**config.mk**
```make
export PLATFORM = asap7
export DESIGN_NAME = tri_wave_sequencer_flat
export DESIGN_NICKNAME = d
export VERILOG_FILES = /design/src/rtl/tri_wave_sequencer_pkg.sv /design/src/rtl/tri_wave_sequencer_if.sv /design/src/rtl/tri_wave_sequencer_core.sv /design/src/rtl/tri_wave_sequencer.sv /design/src/flat_wrapper.sv
export SDC_FILE = /design/constraint.sdc
export NUM_CORES = 1
export LEC_CHECK = 0
export ABC_CLOCK_PERIOD_IN_PS = 955
export BUFFER_PORTS_ARGS = -buffer_cell BUFx2_ASAP7_75t_R
export CAP_MARGIN = 20
export CORE_UTILIZATION = 31
export CORNER = TC
export DETAILED_ROUTE_END_ITERATION = 8
export GPL_TIMING_DRIVEN = 0
export PLACE_DENSITY = 0.55
export RECOVER_POWER = 100
export SYNTH_ARGS = -nofsm -noshare
export SYNTH_HDL_FRONTEND = slang
export SYNTH_SLANG_ARGS = --single-unit
```
**constraint.sdc**
```tcl
# times in ps, capacitances in fF
create_clock -name clk -period 955 [get_ports clk]
set_clock_uncertainty 10 [all_clocks]
set_input_delay 47.75 -clock clk [delete_from_list [all_inputs] [get_ports clk]]
set_output_delay 47.75 -clock clk [all_outputs]
set_load 3 [all_outputs]
```
**src/rtl/tri_wave_sequencer_pkg.sv**
```systemverilog
// Shared types and defaults for the triangular-wave run controller.
package tri_wave_pkg;

   typedef enum logic [1:0] {
      IDLE,
      RUN,
      STOPPING
   } state_t;

   localparam int unsigned WIDTH_DEFAULT = 16;
   localparam int unsigned CYC_W_DEFAULT = 16;
   // 1650 Hz waveform from a 50 MHz clock
   localparam int unsigned DEFAULT_MAX   = 15151;

endpackage

```
**src/rtl/tri_wave_sequencer_if.sv**
```systemverilog
// Configuration handshake: peak value and burst length offered with valid/ready.
interface tri_wave_sequencer_if
   import tri_wave_pkg::*;
#(
   parameter int unsigned WIDTH = WIDTH_DEFAULT,
   parameter int unsigned CYC_W = CYC_W_DEFAULT
);
   logic             cfg_valid;
   logic             cfg_ready;
   logic [WIDTH-1:0] cfg_max;
   logic [CYC_W-1:0] cfg_cycles;

   modport master (output cfg_valid, output cfg_max, output cfg_cycles, input cfg_ready);
   modport slave  (input cfg_valid, input cfg_max, input cfg_cycles, output cfg_ready);
endinterface

```
**src/rtl/tri_wave_sequencer_core.sv**
```systemverilog
// Up/down counter producing one triangle period of 2*max_val+2 cycles.
module tri_wave_core #(
   parameter int unsigned WIDTH = 16
) (
   input  logic             clk,
   input  logic             reset,
   input  logic             clear,
   input  logic             enable,
   input  logic [WIDTH-1:0] max_val,
   output logic [WIDTH-1:0] count,
   output logic             direction,
   output logic             boundary
);

   always_ff @(posedge clk) begin
      if (reset || clear) begin
         count     <= '0;
         direction <= 1'b0;
      end else if (enable) begin
         if (!direction) begin
            if (count < max_val) count <= count + WIDTH'(1);
            else                 direction <= 1'b1;
         end else begin
            if (count != '0) count <= count - WIDTH'(1);
            else             direction <= 1'b0;
         end
      end
   end

   assign boundary = direction && (count == '0);

endmodule

```
**src/rtl/tri_wave_sequencer.sv**
```systemverilog
// Run controller: FSM, active/shadow configuration, handshake and period counting.
module tri_wave_sequencer #(
   parameter int unsigned WIDTH       = tri_wave_pkg::WIDTH_DEFAULT,
   parameter int unsigned CYC_W       = tri_wave_pkg::CYC_W_DEFAULT,
   parameter int unsigned DEFAULT_MAX = tri_wave_pkg::DEFAULT_MAX
) (
   input  logic                   clk,
   input  logic                   reset,
   tri_wave_sequencer_if.slave    cfg,
   input  logic                   start,
   input  logic                   stop,
   output logic                   busy,
   output logic [WIDTH-1:0]       count,
   output logic                   direction,
   output logic                   period_done,
   output logic                   burst_done
);
   import tri_wave_pkg::*;

   state_t           state;
   logic [WIDTH-1:0] act_max, sh_max;
   logic [CYC_W-1:0] act_cycles, sh_cycles, period_cnt, period_next;
   logic             accept, boundary, last_period;

   function automatic logic [WIDTH-1:0] floor_max(input logic [WIDTH-1:0] m);
      return (m == '0) ? WIDTH'(1) : m;
   endfunction

   tri_wave_core #(.WIDTH(WIDTH)) u_core (
      .clk       (clk),
      .reset     (reset),
      .clear     (state == IDLE),
      .enable    (state != IDLE),
      .max_val   (act_max),
      .count     (count),
      .direction (direction),
      .boundary  (boundary)
   );

   assign accept      = cfg.cfg_valid && cfg.cfg_ready;
   assign period_next = period_cnt + CYC_W'(1);
   assign last_period = (act_cycles != '0) && (period_next == act_cycles);
   assign period_done = boundary && (state != IDLE);
   assign burst_done  = period_done && (state == RUN) && last_period;

   always_ff @(posedge clk) begin
      if (reset) begin
         state         <= IDLE;
         busy          <= 1'b0;
         cfg.cfg_ready <= 1'b1;
         act_max       <= WIDTH'(DEFAULT_MAX);
         act_cycles    <= '0;
         sh_max        <= '0;
         sh_cycles     <= '0;
         period_cnt    <= '0;
      end else begin
         case (state)
            IDLE: begin
               if (accept) begin
                  act_max    <= floor_max(cfg.cfg_max);
                  act_cycles <= cfg.cfg_cycles;
               end
               if (start) begin
                  state      <= RUN;
                  busy       <= 1'b1;
                  period_cnt <= '0;
               end
            end
            RUN, STOPPING: begin
               if (period_done) period_cnt <= period_next;
               // Entering IDLE: a word arriving now or still pending lands in the active set.
               if (period_done && (state == STOPPING || last_period)) begin
                  state         <= IDLE;
                  busy          <= 1'b0;
                  cfg.cfg_ready <= 1'b1;
                  if (accept) begin
                     act_max    <= floor_max(cfg.cfg_max);
                     act_cycles <= cfg.cfg_cycles;
                  end else if (!cfg.cfg_ready) begin
                     act_max    <= sh_max;
                     act_cycles <= sh_cycles;
                  end
               end else begin
                  if (state == RUN && stop) state <= STOPPING;
                  if (accept) begin
                     sh_max        <= floor_max(cfg.cfg_max);
                     sh_cycles     <= cfg.cfg_cycles;
                     cfg.cfg_ready <= 1'b0;
                  end else if (period_done && !cfg.cfg_ready) begin
                     act_max       <= sh_max;
                     act_cycles    <= sh_cycles;
                     cfg.cfg_ready <= 1'b1;
                  end
               end
            end
            default: begin
               state <= IDLE;
               busy  <= 1'b0;
            end
         endcase
      end
   end

endmodule

```
**src/flat_wrapper.sv**
```systemverilog
// flat-port wrapper written by rule: the top's interface ports become plain ports
module tri_wave_sequencer_flat import tri_wave_pkg::*;
#(
   parameter int unsigned WIDTH       = tri_wave_pkg::WIDTH_DEFAULT,
   parameter int unsigned CYC_W       = tri_wave_pkg::CYC_W_DEFAULT,
   parameter int unsigned DEFAULT_MAX = tri_wave_pkg::DEFAULT_MAX
)
  (clk, reset, start, stop, busy, count, direction, period_done, burst_done, cfg_cfg_valid, cfg_cfg_max, cfg_cfg_cycles, cfg_cfg_ready);
  tri_wave_sequencer_if #(.WIDTH(WIDTH), .CYC_W(CYC_W)) cfg_i ();
  input  logic clk;
  input  logic reset;
  input  logic start;
  input  logic stop;
  output logic busy;
  output logic [WIDTH-1:0] count;
  output logic direction;
  output logic period_done;
  output logic burst_done;
  input wire logic [$bits(cfg_i.cfg_valid)-1:0] cfg_cfg_valid;
  input wire logic [$bits(cfg_i.cfg_max)-1:0] cfg_cfg_max;
  input wire logic [$bits(cfg_i.cfg_cycles)-1:0] cfg_cfg_cycles;
  output wire logic [$bits(cfg_i.cfg_ready)-1:0] cfg_cfg_ready;
  assign cfg_i.cfg_valid = cfg_cfg_valid;
  assign cfg_i.cfg_max = cfg_cfg_max;
  assign cfg_i.cfg_cycles = cfg_cfg_cycles;
  assign cfg_cfg_ready = cfg_i.cfg_ready;
  tri_wave_sequencer #(.WIDTH(WIDTH), .CYC_W(CYC_W), .DEFAULT_MAX(DEFAULT_MAX)) u_core (.clk(clk), .reset(reset), .cfg(cfg_i), .start(start), .stop(stop), .busy(busy), .count(count), .direction(direction), .period_done(period_done), .burst_done(burst_done));
endmodule
```
==> metrics.yaml, run 1 <==
drtPass1Iterations: 4
synth_top_cells_by_area: "DFFHQNx1_ASAP7_75t_R, OA21x2_ASAP7_75t_R, NAND2x1_ASAP7_75t_R"
syn_to_final_growth_pct: 12.3
dr_wl_m3_um: 1090
critical_path.cell_chain: "BUFx2, OR5x1, OR3x1, OA211x2, OR4x1, OR5x1, OR5x1, INVx1, AND4x1, BUFx2"
worstSetupPathType: "reg -> out"
place_hpwl_um: 1780
post_route_cells_drive_above_1_share_pct: 45.1
data_required_critical_path_ps: 897
global_route_wire_length_before_repair_um: 3650
totalNegativeSetupSlack_ps: 0
post-route-drc-count: 0
count_of_vias_placed_by_the_detailed_router: 7793
clk-insertion-delay-late_ps: 70
synth-seq-area-share_pct: 29.0
r2r-start: "u_core.period_cnt[2]"
num_antenna_cells: 0
post_synthesis_compound_gate_area_fraction_pct: 29.4
timing.slew.headroom_pct: 70.3
rsz0062_at_grt: "no"
antenna_left: 0
final_cell_count_no_fill: 1087
synth_area_leader_cell: "DFFHQNx1_ASAP7_75t_R"
cts.sink_count: 101
drv.max_cap_violation_count: 0
die_outline_width_um: 20.1
grt_max_degree: 18
worst_ep_arrival_time_ps: 515
hold_end: "u_core.period_cnt[13]"
numCtsBuffers: 9
tritoncts: "built"
syn_inst: 848
boundaryPins: 58
min_path_cells: 4
synth_ff_type: "DFFHQNx1_ASAP7_75t_R"
synth_simple_gate_area_share_pct: 26.4
start_util_pct: 31.5
chipHeight_um: 20.1
min-delay-start: "reset"
post_synth_fa_ha_maj_area_fraction_pct: 0.590
synth_common_cells: "OA21x2_ASAP7_75t_R, DFFHQNx1_ASAP7_75t_R, NAND2x1_ASAP7_75t_R"
place_area_um2: 109
rows: 66
routability_congestion_estimate: 0.569
final_net_count: 988
setup.worst_path.start_class: "register"
max_clock_buf_depth: 2
hold_viol: 0
master_cell_of_the_clock_root_buffer: "BUFx4_ASAP7_75t_R"
synth.most_common_cell: "OA21x2_ASAP7_75t_R"
max_frequency_ghz: 1.75
synth_area_per_cell_um2: 0.120
synth_async_sr_flop_share_pct: 0
hp-class: "in -> reg"
p_leak_nw: 107
power.density_mw_per_mm2: 2600
syn_area_um2: 101
synthesis.nets: 886
path_clk_slew_ps: 33
path_max_fanout: 9
cts_max_level: 3
finalSetupViolations: 0
synth_largest_type_area_fraction_pct: 29.0
regToRegSetupSlack_ps: 424
synth.distinct_cells: 36
vias_in_the_first_global_route: 7101
worst_r2r_endpoint: "u_core.act_max[6]"
wl_um: 2320
run_status: "completed"
maxSlewViolCount: 0
timing.critical_path.mode_cell: "OR5x1_ASAP7_75t_R"
largest_family_of_logic_cells_by_synthesized_area: "compound AO/OA/AOI/OAI gates"
worst_ir_drop_vdd_v: 0.000986
place_inst: 1037
least_margin_pin_slew_ps: 95.1
dr_wl_m4_um: 118
synth-xor-area-share_pct: 6.17
floorplan_die_area_um2: 403
coreArea_um2: 321
final_min_period_over_clock_period_pct: 60.0
yosys_register_bits: 101
wirelength_m2_um: 1070
vias_per_cell: 7.17
critical_path.endpoint_type: "output port"
final_period_minus_worst_setup_slack_ps: 573
post_drt_wl_per_cell_um: 2.13
reg2reg_depth: 11
globalRouteOverflowTotal: 0
drt_iter0_markers: 214
crit_path_max_incr_delay_ps: 60
io_buffer_count: 57
layout.cell_area.non_filler_um2: 114
grt_usage_pct: 6.99
critical-path-slowest-cell: "OR5x1_ASAP7_75t_R"
yosysWarningCount: 1
[per-layer routing]
metal  up-vias  global-route usage, %  share of wire (%)
M5           0                   1.56                2.1
M4          49                   1.35                5.1
M3         292                   13.7                 47
M1        3176                      -                  -
M7           -                      0                  0
M6           0                      0                  0
M2        4276                   17.3                 46
[layout by cell type (no fill, tap or decap), types with 3 or more instances in the layout]
cell and n:
AND2x2_ASAP7_75t_R 32, AND3x1_ASAP7_75t_R 21, AND4x1_ASAP7_75t_R 20, AND5x1_ASAP7_75t_R 7, AO21x1_ASAP7_75t_R 38, AO221x1_ASAP7_75t_R 14, AOI211x1_ASAP7_75t_R 7, AOI21x1_ASAP7_75t_R 16
BUFx2_ASAP7_75t_R 148, BUFx3_ASAP7_75t_R 7, BUFx4_ASAP7_75t_R 9, DFFHQNx1_ASAP7_75t_R 101, INVx1_ASAP7_75t_R 84, MAJx2_ASAP7_75t_R 3, NAND2x1_ASAP7_75t_R 91, NAND3x1_ASAP7_75t_R 3
NOR2x1_ASAP7_75t_R 46, OA211x2_ASAP7_75t_R 67, OA21x2_ASAP7_75t_R 105, OAI21x1_ASAP7_75t_R 9, OR2x2_ASAP7_75t_R 9, OR3x1_ASAP7_75t_R 28, OR4x1_ASAP7_75t_R 22, OR5x1_ASAP7_75t_R 9
XNOR2x2_ASAP7_75t_R 36, XOR2x2_ASAP7_75t_R 3
[flip-flops by register name, indices dropped and copies added, names as in the netlist]
name                     count
u_core.sh_cycles            16
u_core.busy                  1
u_core.u_core.direction      1
u_core.act_cycles           16
u_core.act_max              16
u_core.u_core.count         16
u_core.period_cnt           16
u_core.cfg.cfg_ready         1
u_core.state                 2
u_core.sh_max               16
[final cells by class]
cell class              count  area, um2
well taps                 132       3.85
multi-input cells         600       63.5
clock inverters             4      0.656
plain buffers              63       4.69
repair buffers             91       6.63
clock buffers              12       1.40
inverters                  84       3.67
flip-flops and latches    101       29.5
fillers                  1612        208
[logic make-up (layout without fill, tap and decap cells)]
kind of cell / Yosys count / count (layout)
xor+xnor: 39 / 39
simple gates: 290 / 290
compound gates: 267 / 267
flops: 101 / 101
fa+ha+maj: 4 / 4
buf+inv: 147 / 254
[power by group]
group / internal, mW / leakage [nW] / total [mW] / switching [mW]
Clock: 0.0299 / 2.33 / 0.0780 / 0.0481
Combinational: 0.0389 / 82.1 / 0.0735 / 0.0346
Sequential: 0.136 / 22.4 / 0.145 / 0.00845
Total: 0.205 / 107 / 0.296 / 0.0911
[worst max-delay path, delay by kind of cell, from the launching register on]
kind            cells  cell delay, ps
compound gates      1              41
buf+inv             3              74
flops               1              53
simple gates        6             275
[worst max path at each step]
stage	from	end	slack [ps]
after global routing	u_core.period_cnt[2]	burst_done	358
after CTS	u_core.period_cnt[4]	burst_done	380
after global placement	u_core.period_cnt[4]	u_core.act_max[7]	443
after floorplan	u_core.period_cnt[2]	u_core.act_cycles[0]	487
final	u_core.period_cnt[2]	burst_done	382
after detailed placement	u_core.period_cnt[4]	u_core.act_max[7]	442
[stage by stage]
step                      utilization, %  worst slack [ps]  hold slack, ps  total power [mW]
final                               35.4               382            11.0             0.296
after global routing                35.4               358            7.69             0.306
after CTS                           35.4               380          0.0187             0.298
after detailed placement            34.0               442            63.0             0.222
after global placement              34.0               443            62.3             0.222
after floorplan                        -               487            44.8             0.209
[repair_timing]
item | 4_1_cts | 5_1_grt
resized for setup | 0 | 0
setup buffers | 0 | 0
hold endpoints to repair | 33 | 1
hold buffers | 33 | 1
Note: power is estimated with default switching activity, not from simulation.
==> run 2, diff against run 1 <==
Settings changed: ABC_CLOCK_PERIOD_IN_PS 955 to 591.
Clock period 955 ps to 591 ps, I/O delays scaled along.
==> run 2 against run 1 <==
Against the previous run:
- non-clock buffer count up 36
- sequential share of layout area down 0.58 points
- critical path depth unchanged
- die area unchanged
- utilization up 0.82 points
- combinational power up 67%
- critical endpoint unchanged
- largest cell class unchanged
==> metrics.yaml, run 2 (synthesized netlist as in run 1, its figures left out) <==
max_frequency_ghz: 1.80
run_status: "completed"
critical_path.endpoint_type: "output port"
floorplan_die_area_um2: 403
antenna_left: 0
drtPass1Iterations: 4
dr_wl_m4_um: 121
globalRouteOverflowTotal: 0
final_net_count: 1024
grt_usage_pct: 7.13
hold_viol: 0
cts.sink_count: 101
global_route_wire_length_before_repair_um: 3730
hp-class: "in -> reg"
chipHeight_um: 20.1
layout.cells.most_common: "BUFx2_ASAP7_75t_R"
wl_um: 2360
setup.worst_path.start_class: "register"
coreArea_um2: 321
p_leak_nw: 109
post_drt_wl_per_cell_um: 2.11
path_clk_slew_ps: 32
start_util_pct: 31.5
post_route_cells_drive_above_1_share_pct: 47.1
worstSetupPathType: "reg -> out"
clk-insertion-delay-late_ps: 70
rsz0062_at_grt: "no"
totalNegativeSetupSlack_ps: 0
drv.max_cap_violation_count: 0
holdBufCountCts: 70
worst_ep_arrival_time_ps: 517
rows: 66
timing.slew.headroom_pct: 70.7
io_buffer_count: 57
tritoncts: "built"
data_required_critical_path_ps: 551
final_period_minus_worst_setup_slack_ps: 556
path_max_fanout: 9
max_clock_buf_depth: 2
wirelength_m2_um: 1080
grt_max_degree: 18
least_margin_pin_slew_ps: 93.9
vias_per_cell: 7.02
master_cell_of_the_clock_root_buffer: "BUFx4_ASAP7_75t_R"
worst_ir_drop_vdd_v: 0.00160
post-route-drc-count: 0
final_min_period_over_clock_period_pct: 94.1
place_hpwl_um: 1780
numCtsBuffers: 9
count_of_vias_placed_by_the_detailed_router: 7879
num_antenna_cells: 0
routability_congestion_estimate: 0.569
post_cts.repair.setup_buffers: 0
power.density_mw_per_mm2: 4140
boundaryPins: 58
top_library_cells_by_usage_in_the_layout_fill_and_taps_aside: "BUFx2_ASAP7_75t_R, OA21x2_ASAP7_75t_R, DFFHQNx1_ASAP7_75t_R, NAND2x1_ASAP7_75t_R, INVx1_ASAP7_75t_R"
place_inst: 1037
drt_iter0_markers: 185
maxSlewViolCount: 0
finalSetupViolations: 0
die_outline_width_um: 20.1
dr_wl_m3_um: 1110
vias_in_the_first_global_route: 7313
syn_to_final_growth_pct: 14.8
cts_resized: 0
final_cell_count_no_fill: 1123
cts_max_level: 3
## run 2: cell count changes in the layout (fill, tap and decap cells not counted)
cell and delta:
BUFx2_ASAP7_75t_R +36
## run 2: path summary, 6_finish.rpt
check / slack, ps / endpoint / depth (start not counted) / start
max: 35 / burst_done / 10 / u_core.period_cnt[2]
min reg2reg: 61 / u_core.act_max[0] / 2 / u_core.act_max[0]
max reg2reg: 61 / u_core.act_max[6] / 11 / u_core.period_cnt[2]
min: 10 / u_core.period_cnt[13] / 5 / reset
## run 2: layer usage
metal | GRT usage (%) | part of all wire, %
M7 | 0 | 0
M6 | 0 | 0
M5 | 1.58 | 2.0
M4 | 1.36 | 5.1
M3 | 14.1 | 47
M2 | 17.5 | 46
## run 2: worst max-delay path, cell delays in order, from the launching register on
cell and delay, ps:
DFFHQNx1_ASAP7_75t_R 53, BUFx2_ASAP7_75t_R 36, OR5x1_ASAP7_75t_R 60, OR3x1_ASAP7_75t_R 49, OA211x2_ASAP7_75t_R 42, OR4x1_ASAP7_75t_R 38
OR5x1_ASAP7_75t_R 43, OR5x1_ASAP7_75t_R 53, INVx1_ASAP7_75t_R 13, AND4x1_ASAP7_75t_R 34, BUFx2_ASAP7_75t_R 26
## run 2: cell type report
type | count | area (um2)
sequential | 101 | 29.5
buffer | 63 | 4.69
multi-input combinational | 600 | 63.5
fill | 1650 | 205
timing repair buffer | 127 | 9.26
clock inverter | 4 | 0.656
tap | 132 | 3.85
inverter | 84 | 3.67
clock buffer | 12 | 1.40
## run 2: metrics by stage
stage / hold slack, ps / setup slack [ps] / power, mW / util, % / cell area, um2
final: 10.4 / 34.8 / 0.482 / 36.2 / 116
after global routing: 6.97 / 12.5 / 0.498 / 36.2 / 116
after CTS: 7.71 / 34.7 / 0.486 / 36.3 / 117
after detailed placement: 54.4 / 78.2 / 0.359 / 34.0 / 109
after global placement: 54.3 / 78.8 / 0.358 / 34.0 / 109
after floorplan: 26.6 / 123 / 0.338 / - / 101
## run 2: power by group
part           switching (mW)  internal (mW)  total [mW]
Sequential             0.0137          0.220       0.234
Combinational          0.0570         0.0658       0.123
Clock                  0.0778         0.0483       0.126
==> run 3, diff against run 2 <==
Settings changed: PLACE_DENSITY 0.55 to 0.5.
==> run 3 against run 2 <==
Against the previous run:
- first-iteration DRC count down 14%
- via count up 0.37%
- sequential share of layout area up 0.10 points
- sequential power about the same
- worst setup slack worse by 1.5 ps
- flip-flop and latch count unchanged
- hold slack better by 0.066 ps
- critical path type unchanged
- critical endpoint unchanged
- largest cell class unchanged
- highest routed layer unchanged
==> metrics.yaml, run 3 (synthesized netlist as in run 1, its figures left out) <==
data_required_critical_path_ps: 551
master_cell_of_the_clock_root_buffer: "BUFx4_ASAP7_75t_R"
post_cts.repair.setup_buffers: 0
die_outline_width_um: 20.1
timing.final.ws_setup_ps: 33.2
routability_congestion_estimate: 0.569
regToRegSetupSlack_ps: 60
cts_max_level: 3
max_frequency_ghz: 1.79
hp-class: "in -> reg"
path_clk_slew_ps: 33
vias_per_cell: 7.04
crit_path_max_incr_delay_ps: 62
drv.max_cap_violation_count: 0
worst_ir_drop_vdd_v: 0.00113
top_library_cells_by_usage_in_the_layout_fill_and_taps_aside: "BUFx2_ASAP7_75t_R, OA21x2_ASAP7_75t_R, DFFHQNx1_ASAP7_75t_R, NAND2x1_ASAP7_75t_R, INVx1_ASAP7_75t_R"
reg2reg_depth: 11
p_leak_nw: 109
min-delay-start: "cfg_cfg_valid"
num_antenna_cells: 0
global_route_wire_length_before_repair_um: 3760
max_clock_buf_depth: 2
syn_to_final_growth_pct: 14.4
antenna_left: 0
layout.cell_area.non_filler_um2: 116
place_hpwl_um: 1830
final_min_period_over_clock_period_pct: 94.4
finalSetupViolations: 0
final_period_minus_worst_setup_slack_ps: 558
least_margin_pin_slew_ps: 92.3
post-route-drc-count: 0
chipHeight_um: 20.1
boundaryPins: 58
worst_ep_arrival_time_ps: 518
globalRouteOverflowTotal: 0
power.density_mw_per_mm2: 4070
grt_usage_pct: 7.34
count_of_vias_placed_by_the_detailed_router: 7908
place_area_um2: 109
maxSlewViolCount: 0
critical_path.cell_chain: "BUFx2, OR5x1, OR3x1, OA211x2, OR4x1, OR5x1, OR5x1, INVx1, AND4x1, BUFx2"
crit_buf_inv: 3
cts_resized: 0
clk-insertion-delay-late_ps: 70
floorplan_die_area_um2: 403
sequential_cell_area_um2: 29.5
numCtsBuffers: 9
place_inst: 1037
drt_iter0_markers: 160
wl_um: 2440
final_net_count: 1024
final_power_uw: 472
totalNegativeSetupSlack_ps: 0
hold_end: "u_core.cfg.cfg_ready"
post_drt_wl_per_cell_um: 2.17
post_route_cells_drive_above_1_share_pct: 47.1
worstSetupPathType: "reg -> out"
grt_max_degree: 17
timing.critical_path.mode_cell: "OR5x1_ASAP7_75t_R"
critical_path_depth: 10
place_worst_setup_slack_ps: 76.2
setup.worst_path.start_class: "register"
worst_r2r_endpoint: "u_core.act_max[4]"
hold_viol: 0
num-fill-cells: 1650
drtPass1Iterations: 4
rsz0062_at_grt: "no"
run_status: "completed"
holdBufCountCts: 70
timing.slew.headroom_pct: 71.1
min_path_cells: 4
coreArea_um2: 321
layout.cells.most_common: "BUFx2_ASAP7_75t_R"
r2r-start: "u_core.period_cnt[2]"
cp_top_family: "simple AND/OR/NAND/NOR gates"
cts.sink_count: 101
multiInputGateArea_um2: 63.5
io_buffer_count: 57
fin_worst_hold_slack_ps: 10.5
critical_path.endpoint_type: "output port"
rows: 66
critical-path-slowest-cell: "OR5x1_ASAP7_75t_R"
final_cell_count_no_fill: 1123
start_util_pct: 31.5
postLayoutCoreUtil_pct: 36.1
tritoncts: "built"
path_max_fanout: 9
vias_in_the_first_global_route: 7120
==> run 3: cell types whose count changed in the layout (fill, tap and decap cells not counted), sizes merged <==
cell,before,now
CKINVDC,1,0
INV,87,88
==> run 3: cell type report <==
class                      instances  area share [%]
clock inverter                     4           0.339
clock buffer                      12            1.02
sequential                       101            25.4
multi-input combinational        600            54.7
tap                              132            3.32
timing repair buffer             127            7.98
buffer                            63            4.05
inverter                          84            3.17
==> run 3: worst reg2reg max path, stage by stage, from the launching register on <==
cell	delay (ps)
DFFHQNx1_ASAP7_75t_R	53
BUFx2_ASAP7_75t_R	35
OR5x1_ASAP7_75t_R	63
OR3x1_ASAP7_75t_R	51
OA211x2_ASAP7_75t_R	42
OR4x1_ASAP7_75t_R	38
OR5x1_ASAP7_75t_R	43
OR5x1_ASAP7_75t_R	52
NAND3x1_ASAP7_75t_R	34
BUFx2_ASAP7_75t_R	41
OA211x2_ASAP7_75t_R	36
OA21x2_ASAP7_75t_R	22
==> run 3: layer usage <==
metal	GRT usage [%]	wire length, um	up-vias
M2	18.7	1130	4328
M5	1.79	49	0
M7	0	0	-
M3	14.1	1140	282
M4	1.07	123	50
M1	-	-	3248
M6	0	0	0
==> run 3: worst max-delay path by stage <==
stage,from,to
floorplan,u_core.period_cnt[2],u_core.act_cycles[0]
global placement,u_core.period_cnt[2],u_core.act_max[4]
detailed placement,u_core.period_cnt[4],u_core.act_max[7]
CTS,u_core.period_cnt[4],burst_done
global route,u_core.period_cnt[2],burst_done
finish,u_core.period_cnt[2],burst_done
==> run 3: power by group <==
group / switching, mW / internal [mW] / total, mW
Clock: 0.0766 / 0.0382 / 0.115
Combinational: 0.0574 / 0.0658 / 0.123
Sequential: 0.0137 / 0.220 / 0.234
Total: 0.148 / 0.324 / 0.472
